### src/rtl/div_pkg.sv
// Shared definitions for the 16-bit iterative restoring divider:
// datapath width, iteration count and the three-state controller encoding.
package div_pkg;

    localparam int DIV_W      = 16;
    localparam int ITER_COUNT = 16;
    localparam int CNT_W      = 4;

    typedef enum logic [1:0] {
        IDLE = 2'd0,
        RUN  = 2'd1,
        DONE = 2'd2
    } div_state_t;

    // Counter value seen on the final RUN edge; the counter wraps to 0 on that edge.
    function automatic logic [CNT_W-1:0] last_iter();
        return CNT_W'(ITER_COUNT - 1);
    endfunction

endpackage

### src/rtl/div_sub_stage.sv
// Combinational trial subtraction for one restoring step:
// 17-bit partial remainder minus the zero-extended 16-bit divisor.
module div_sub_stage
    import div_pkg::*;
(
    input  logic [DIV_W:0]   minuend,
    input  logic [DIV_W-1:0] divisor,
    output logic [DIV_W-1:0] difference,
    output logic             non_neg
);

    logic [DIV_W:0] trial;

    assign trial = minuend - {1'b0, divisor};

    // With a set top bit the minuend already exceeds any 16-bit divisor;
    // otherwise both operands fit in 16 bits and bit 16 is the sign of the result.
    assign non_neg = minuend[DIV_W] | ~trial[DIV_W];

    // A non-negative trial is always smaller than the divisor, so 16 bits hold it.
    assign difference = trial[DIV_W-1:0];

endmodule

### src/rtl/iter_divider_16bit.sv
// Unsigned 16-bit restoring divider: one quotient bit per clock over 16 RUN cycles,
// then a single-cycle DONE pulse. A zero divisor short-circuits straight to DONE.
module iter_divider_16bit
    import div_pkg::*;
(
    input  logic             clk,
    input  logic             rst_n,
    input  logic             start,
    input  logic [DIV_W-1:0] dividend,
    input  logic [DIV_W-1:0] divisor,
    output logic             busy,
    output logic             done,
    output logic [DIV_W-1:0] quotient,
    output logic [DIV_W-1:0] remainder,
    output logic             div_by_zero
);

    div_state_t       state;
    logic [CNT_W-1:0] count;
    logic [DIV_W-1:0] quo_reg;
    logic [DIV_W-1:0] rem_reg;
    logic [DIV_W-1:0] divisor_reg;
    logic             busy_reg;
    logic             done_reg;
    logic             dbz_reg;

    // The 17-bit partial remainder is the stored remainder shifted left with the
    // next dividend bit; the stored part stays below the divisor so 16 bits suffice.
    logic [DIV_W:0]   minuend;
    logic [DIV_W-1:0] trial_diff;
    logic             trial_ok;

    assign minuend = {rem_reg, quo_reg[DIV_W-1]};

    div_sub_stage u_sub (
        .minuend    (minuend),
        .divisor    (divisor_reg),
        .difference (trial_diff),
        .non_neg    (trial_ok)
    );

    always_ff @(posedge clk or negedge rst_n) begin
        if (!rst_n) begin
            state       <= IDLE;
            count       <= '0;
            quo_reg     <= '0;
            rem_reg     <= '0;
            divisor_reg <= '0;
            busy_reg    <= 1'b0;
            done_reg    <= 1'b0;
            dbz_reg     <= 1'b0;
        end else begin
            case (state)
                IDLE: begin
                    done_reg <= 1'b0;
                    busy_reg <= 1'b0;
                    if (start) begin
                        busy_reg <= 1'b1;
                        if (divisor == '0) begin
                            quo_reg  <= {DIV_W{1'b1}};
                            rem_reg  <= dividend;
                            dbz_reg  <= 1'b1;
                            done_reg <= 1'b1;
                            state    <= DONE;
                        end else begin
                            quo_reg     <= dividend;
                            rem_reg     <= '0;
                            divisor_reg <= divisor;
                            count       <= '0;
                            dbz_reg     <= 1'b0;
                            state       <= RUN;
                        end
                    end
                end

                RUN: begin
                    quo_reg <= {quo_reg[DIV_W-2:0], trial_ok};
                    rem_reg <= trial_ok ? trial_diff : minuend[DIV_W-1:0];
                    count   <= count + 1'b1;
                    if (count == last_iter()) begin
                        done_reg <= 1'b1;
                        state    <= DONE;
                    end
                end

                DONE: begin
                    done_reg <= 1'b0;
                    busy_reg <= 1'b0;
                    state    <= IDLE;
                end

                default: begin
                    done_reg <= 1'b0;
                    busy_reg <= 1'b0;
                    state    <= IDLE;
                end
            endcase
        end
    end

    assign busy        = busy_reg;
    assign done        = done_reg;
    assign quotient    = quo_reg;
    assign remainder   = rem_reg;
    assign div_by_zero = dbz_reg;

endmodule

### config.mk
export PLATFORM = ihp-sg13g2
export DESIGN_NAME = iter_divider_16bit
export DESIGN_NICKNAME = d
export VERILOG_FILES = /design/src/rtl/div_pkg.sv /design/src/rtl/div_sub_stage.sv /design/src/rtl/iter_divider_16bit.sv
export SDC_FILE = /design/constraint.sdc
export NUM_CORES = 1
export LEC_CHECK = 0
export BUFFER_PORTS_ARGS = -buffer_cell sg13g2_buf_2
export CAP_MARGIN = 20
export CORE_MARGIN = 20
export CORE_UTILIZATION = 55
export CTS_BUF_LIST = sg13g2_buf_4 sg13g2_buf_8
export CTS_CLUSTER_SIZE = 5
export DETAILED_ROUTE_END_ITERATION = 16
export GPL_ROUTABILITY_DRIVEN = 0
export PLACE_DENSITY = 0.79
export SETUP_SLACK_MARGIN = 0.02
export SKIP_CTS_REPAIR_TIMING = 1
export SLEW_MARGIN = 25
export SYNTH_ARGS = -nofsm -noshare
export SYNTH_HDL_FRONTEND = slang
export SYNTH_HIERARCHICAL = 1
export SYNTH_SLANG_ARGS = --single-unit
### constraint.sdc
create_clock -name clk -period 2.9 [get_ports clk]
set_input_delay 0.435 -clock clk [delete_from_list [all_inputs] [get_ports clk]]
set_output_delay 0.435 -clock clk [all_outputs]
set_load 0.01 [all_outputs]
==> qor.yml, run 1 <==
grt:
  grt-ovfl-total: 0
  grt_pass1_wl_mm: 22.5
  grt_pass1_vias: 3497
  grt_max_degree: 17
  grtUsageTotal_pct: 8.88
  antenna_found_initial: 0
yosys:
  synth.area.top_cells: "dfrbpq_1 (42%), o21ai_1 (8.8%), nand2_1 (6.1%), mux2_1 (5.5%), nor3_1 (3.6%)"
  yosysUniqueCellTypes: 33
  yosysWarnings: 4
  synth_top_area_share_pct: 42.2
  avgSynthCellArea_um2: 14.7
  ys_ff_latch: 57
  yosysTopAreaCell: "dfrbpq_1"
  synth_area_um2: 6620
  syn_nets: 485
  synth.yosys.seq_area_share_pct: 42.2
  syn_inst: 450
cells_and_area:
  final_common_cell: "buf_2"
  drive_gt1_share_pct: 16.9
  area_growth_pct: 16.1
  fin_nets: 585
  diodes: 0
  final_cell_mix: "buf_2 (72), o21ai_1 (64), dfrbpq_1 (57)"
drt:
  dr.pass1.iters: 5
  dr_wl_metal3_mm: 5.40
  drtIter0Drc: 272
  drcViolationCount: 0
  totalWireLength_mm: 14.2
  drt-metal2-wl_mm: 8.07
  ant_nets: 0
  route.detailed.vias_per_inst: 6.56
  num_vias: 3640
  wl_metal4_um: 704
  wl_per_cell_um: 25.6
floorplan:
  start_util_pct: 57.2
  die_w_um: 150
  pin_count: 70
  core_area_um2: 11600
  dieArea_um2: 22400
  taps: 0
  num_rows: 28
  die_height_um: 150
timing:
  tns_ns: 0
  drv_fanout: 1
  hold_viol_final: 0
  tightestPinTransition_ns: 0.328
  fmax_mhz: 388
  slew-limit-headroom_pct: 86.9
  layout_setup_ws_ns: 0.320
  fin_crit_ns: 2.58
  rsz0062_at_grt: "no"
  drv_slew: 0
  fin_crit_sh_pct: 89.0
  setup_viol: 0
  skew_ns: 0.00381
worst_setup_path:
  cp-start-kind: "flip-flop"
  worstSetupEndpointType: "flip-flop"
  path_class: "reg -> reg"
  crit_required_ns: 3.10
  slowest_delay_ns: 0.25
  crit_fanout: 8
  cp.arrival_ns: 2.78
  crit_slowest_cell: "a22oi_1"
  crit_chain: "nand2b_2 > a221oi_1 > o21ai_1 > a21o_1 > nand4_1 > a21o_1 > a22oi_1 > o21ai_1 > nand4_1 > and3_1 > buf_1 > mux2_1 > a21oi_1 > a22oi_1"
  critical_path.reg2reg.endpoint: "remainder[0]"
  r2r-start: "quotient[15]"
  r2r_setup_slack_ns: 0.32
  worst-r2r-cell-count: 14
run_status:
  violations: "fanout limit"
  status: "complete, but fails checks"
clock_tree:
  cts_tree: "done"
  numCtsBuffers: 17
  clkSinkCount: 57
  htree_levels: 4
  root_buffer: "buf_4"
  clk_latency_ns: 0.33
  clkSlewWorstSetupHoldPaths_ns: 0.03
  clockBufferDepth: 2
place:
  dp_slack_ns: 0.385
  io_buffers: 69
  dpl.hpwl_mm: 11.2
min_path:
  min_path_type: "in -> reg"
  holdPathEnd: "remainder[4]"
  min_path_cells: 3
  hold_start: "dividend[4]"
run:
  maxCapViolCount: 0
routing by layer:
metal	share of wire (%)	GRT usage [%]	up-vias
Metal4	5.0	0	6
Metal5	0.30	0	-
Metal1	-	-	1825
Metal3	38	11.8	127
Metal2	57	25.4	1682
cell families (layout without fill, tap and decap cells):
logic type / after synthesis / in the layout / share of synthesized area, %
AO/OA/AOI/OAI: 120 / 120 / 17.7
XOR/XNOR: 22 / 22 / 4.82
buffers and inverters: 54 / 159 / 6.47
flip-flops: 57 / 57 / 42.2
multiplexers: 20 / 20 / 5.48
AND/OR/NAND/NOR: 177 / 177 / 23.3
Yosys cell counts:
master    instances
a21o_1            6
a21oi_1          24
a221oi_1          5
a22oi_1          21
and2_1            1
and3_1            2
and4_1            1
buf_1            19
buf_16            1
buf_2             4
buf_4             1
buf_8             2
dfrbpq_1         57
inv_1            27
mux2_1           20
nand2_1          56
nand2b_1         16
nand2b_2          3
nand3_1          20
nand3b_1          1
nand4_1           7
nor2_1           21
nor2b_1          13
nor3_1           26
nor4_1            5
nor4_2            1
o21ai_1          64
or2_1             1
or2_2             1
or3_1             1
or4_1             1
xnor2_1          13
xor2_1            9
through the flow:
step | hold WS, ns | area, um^2 | utilization, % | std cells
finish | 0.294 | 7690 | 66.4 | 555
global placement | 0.277 | 7260 | 62.6 | 531
global route | 0.279 | 7690 | 66.4 | 555
floorplan | 0.292 | 6620 | - | 450
CTS | 0.286 | 7690 | 66.4 | 555
detailed placement | 0.292 | 7260 | 62.6 | 531
final cells by class:
type / count / area (um^2)
flip-flops and latches: 57 / 2790
multi-input cells: 339 / 3400
inverters: 27 / 147
fillers: 597 / 3900
clock inverters: 7 / 38.1
clock buffers: 17 / 392
repair buffers: 108 / 914
worst max path at each step:
stage | endpoint | depth (start not counted) | slack (ns) | startpoint
after floorplan | remainder[11] | 17 | 0.75 | quotient[15]
after global placement | remainder[0] | 14 | 0.53 | quotient[15]
after detailed placement | remainder[0] | 14 | 0.38 | quotient[15]
after CTS | remainder[0] | 14 | 0.36 | quotient[15]
after global routing | remainder[5] | 15 | 0.1 | quotient[15]
final | remainder[0] | 14 | 0.32 | quotient[15]
critical path, delay by kind of cell, from the launching register on:
family	cells	cell delay, ns
multiplexers	1	0.19
AND/OR/NAND/NOR	4	0.65
buffers and inverters	1	0.18
AO/OA/AOI/OAI	8	1.22
flip-flops	1	0.23
Power of run 1 is not shown: default switching activity piles up to over one toggle a cycle in this logic, so the estimate is an artifact.
==> run 2: changes to the inputs <==
Settings changed: SYNTH_HIERARCHICAL 1 to not set.
==> qor.yml, run 2 <==
yosys:
  synth.area.top_cells: "dfrbpq_1 (41%), a21o_1 (6.2%), o21ai_1 (5.9%), nor3_1 (5.6%), mux2_1 (4.8%)"
  avgSynthCellArea_um2: 15.2
  synth_ff_type: "dfrbpq_1"
  synth_commonest_cells: "dfrbpq_1 (57), o21ai_1 (44), nor3_1 (42)"
  ys_ff_latch: 57
  yosysUniqueCellTypes: 33
  yosysWarnings: 1
  synth_top_area_share_pct: 41.4
  synth.most_common_cell: "dfrbpq_1"
  yosysTopAreaCell: "dfrbpq_1"
  synth.yosys.seq_area_share_pct: 41.4
  syn_nets: 478
  synth_area_um2: 6750
  syn_inst: 443
cells_and_area:
  post-route-util_pct: 65.9
  final_common_cell: "buf_2"
  diodes: 0
  fin_nets: 568
  drive_gt1_share_pct: 17.7
  nFillCells: 599
  area_growth_pct: 14.2
  final_cell_mix: "buf_2 (70), dfrbpq_1 (57), o21ai_1 (44)"
  multiInputGateArea_um2: 3440
  seq_area_um2: 2790
worst_setup_path:
  path_class: "reg -> reg"
  r2r-start: "remainder[0]"
  cp-start-kind: "flip-flop"
  crit_required_ns: 3.10
  r2r_setup_slack_ns: 0.74
  startpoint: "remainder[0]"
  crit_fanout: 8
  cp.arrival_ns: 2.36
  critical_path.reg2reg.endpoint: "remainder[2]"
  worst-r2r-cell-count: 10
  worstSetupEndpointType: "flip-flop"
timing:
  tightestPinTransition_ns: 0.428
  fin_crit_ns: 2.16
  drv_slew: 0
  fmax_mhz: 463
  hold_viol_final: 0
  rsz0062_at_grt: "no"
  drv_fanout: 1
  fin_crit_sh_pct: 74.5
  slew-limit-headroom_pct: 82.9
  skew_ns: 0.00320
  setup_viol: 0
  tns_ns: 0
  holdWs_ns: 0.302
floorplan:
  pin_count: 70
  taps: 0
  dieArea_um2: 22700
  core_area_um2: 11700
  num_rows: 28
  die_height_um: 151
  start_util_pct: 57.7
  die_w_um: 151
place:
  dpl.hpwl_mm: 11.7
  io_buffers: 69
run:
  maxCapViolCount: 0
clock_tree:
  clkSlewWorstSetupHoldPaths_ns: 0.03
  clkSinkCount: 57
  htree_levels: 4
  cts_tree: "done"
  numCtsBuffers: 17
  clk_latency_ns: 0.33
  clockBufferDepth: 2
  root_buffer: "buf_4"
grt:
  grt_pass1_vias: 3552
  antenna_found_initial: 0
  grt-ovfl-total: 0
  grt_pass1_wl_mm: 23.1
  grtUsageTotal_pct: 9.18
  grt_max_degree: 17
drt:
  wl_metal4_um: 619
  route.detailed.vias_per_inst: 6.61
  dr_wl_metal3_mm: 6.35
  drtIter0Drc: 254
  drt-metal2-wl_mm: 7.71
  dr.pass1.iters: 4
  totalWireLength_mm: 14.8
  drcViolationCount: 0
  num_vias: 3556
  wl_per_cell_um: 27.4
  ant_nets: 0
min_path:
  holdPathEnd: "divisor_reg[3]"
  hold_start: "divisor[3]"
  min_path_cells: 2
  min_path_type: "in -> reg"
run_status:
  violations: "fanout limit"
  status: "complete, but fails checks"
-- run 2: cell type report --
cell class	count	area share, %
flip-flops and latches	57	36.2
inverters	28	1.98
multi-input cells	324	44.7
repair buffers	105	11.5
clock buffers	17	5.09
clock inverters	7	0.495
-- run 2: logic make-up after synthesis --
kind of cell | count (synthesis) | share of synthesized area, %
AOI/OAI and AO/OA | 125 | 20.1
xor gates and xnor gates | 25 | 5.38
buffers and inverters | 62 | 7.64
DFF | 57 | 41.4
muxes | 18 | 4.84
and+or+nand+nor | 156 | 20.7
-- run 2: stage by stage --
step                cells  area (um^2)  setup slack (ns)
finish                538         7700             0.739
global route          538         7700             0.538
CTS                   538         7700             0.757
detailed placement    514         7270             0.775
global placement      514         7270             0.883
floorplan             443         6750              1.18
-- run 2: layer usage --
metal	global-route usage [%]	part of all wire [%]
Metal5	0	0.47
Metal3	14.1	43
Metal2	23.6	52
Metal4	0.0619	4.2
-- run 2: worst max path at each step --
stage	to	slack [ns]	cells after the start
after CTS	remainder[2]	0.76	10
after global routing	remainder[2]	0.54	10
after global placement	divisor_reg[1]	0.88	8
final	remainder[2]	0.74	10
after floorplan	divisor_reg[15]	1.18	8
after detailed placement	remainder[2]	0.77	10
-- run 2: critical path, stage by stage (launching register included) --
cell,delay (ns)
dfrbpq_1,0.25
nand2b_1,0.12
a221oi_1,0.19
a21oi_2,0.09
a221oi_1,0.39
a221oi_1,0.24
a21o_2,0.24
buf_1,0.16
a21oi_1,0.14
xnor2_1,0.10
o21ai_1,0.10
Power of run 2 is left out for the same reason.
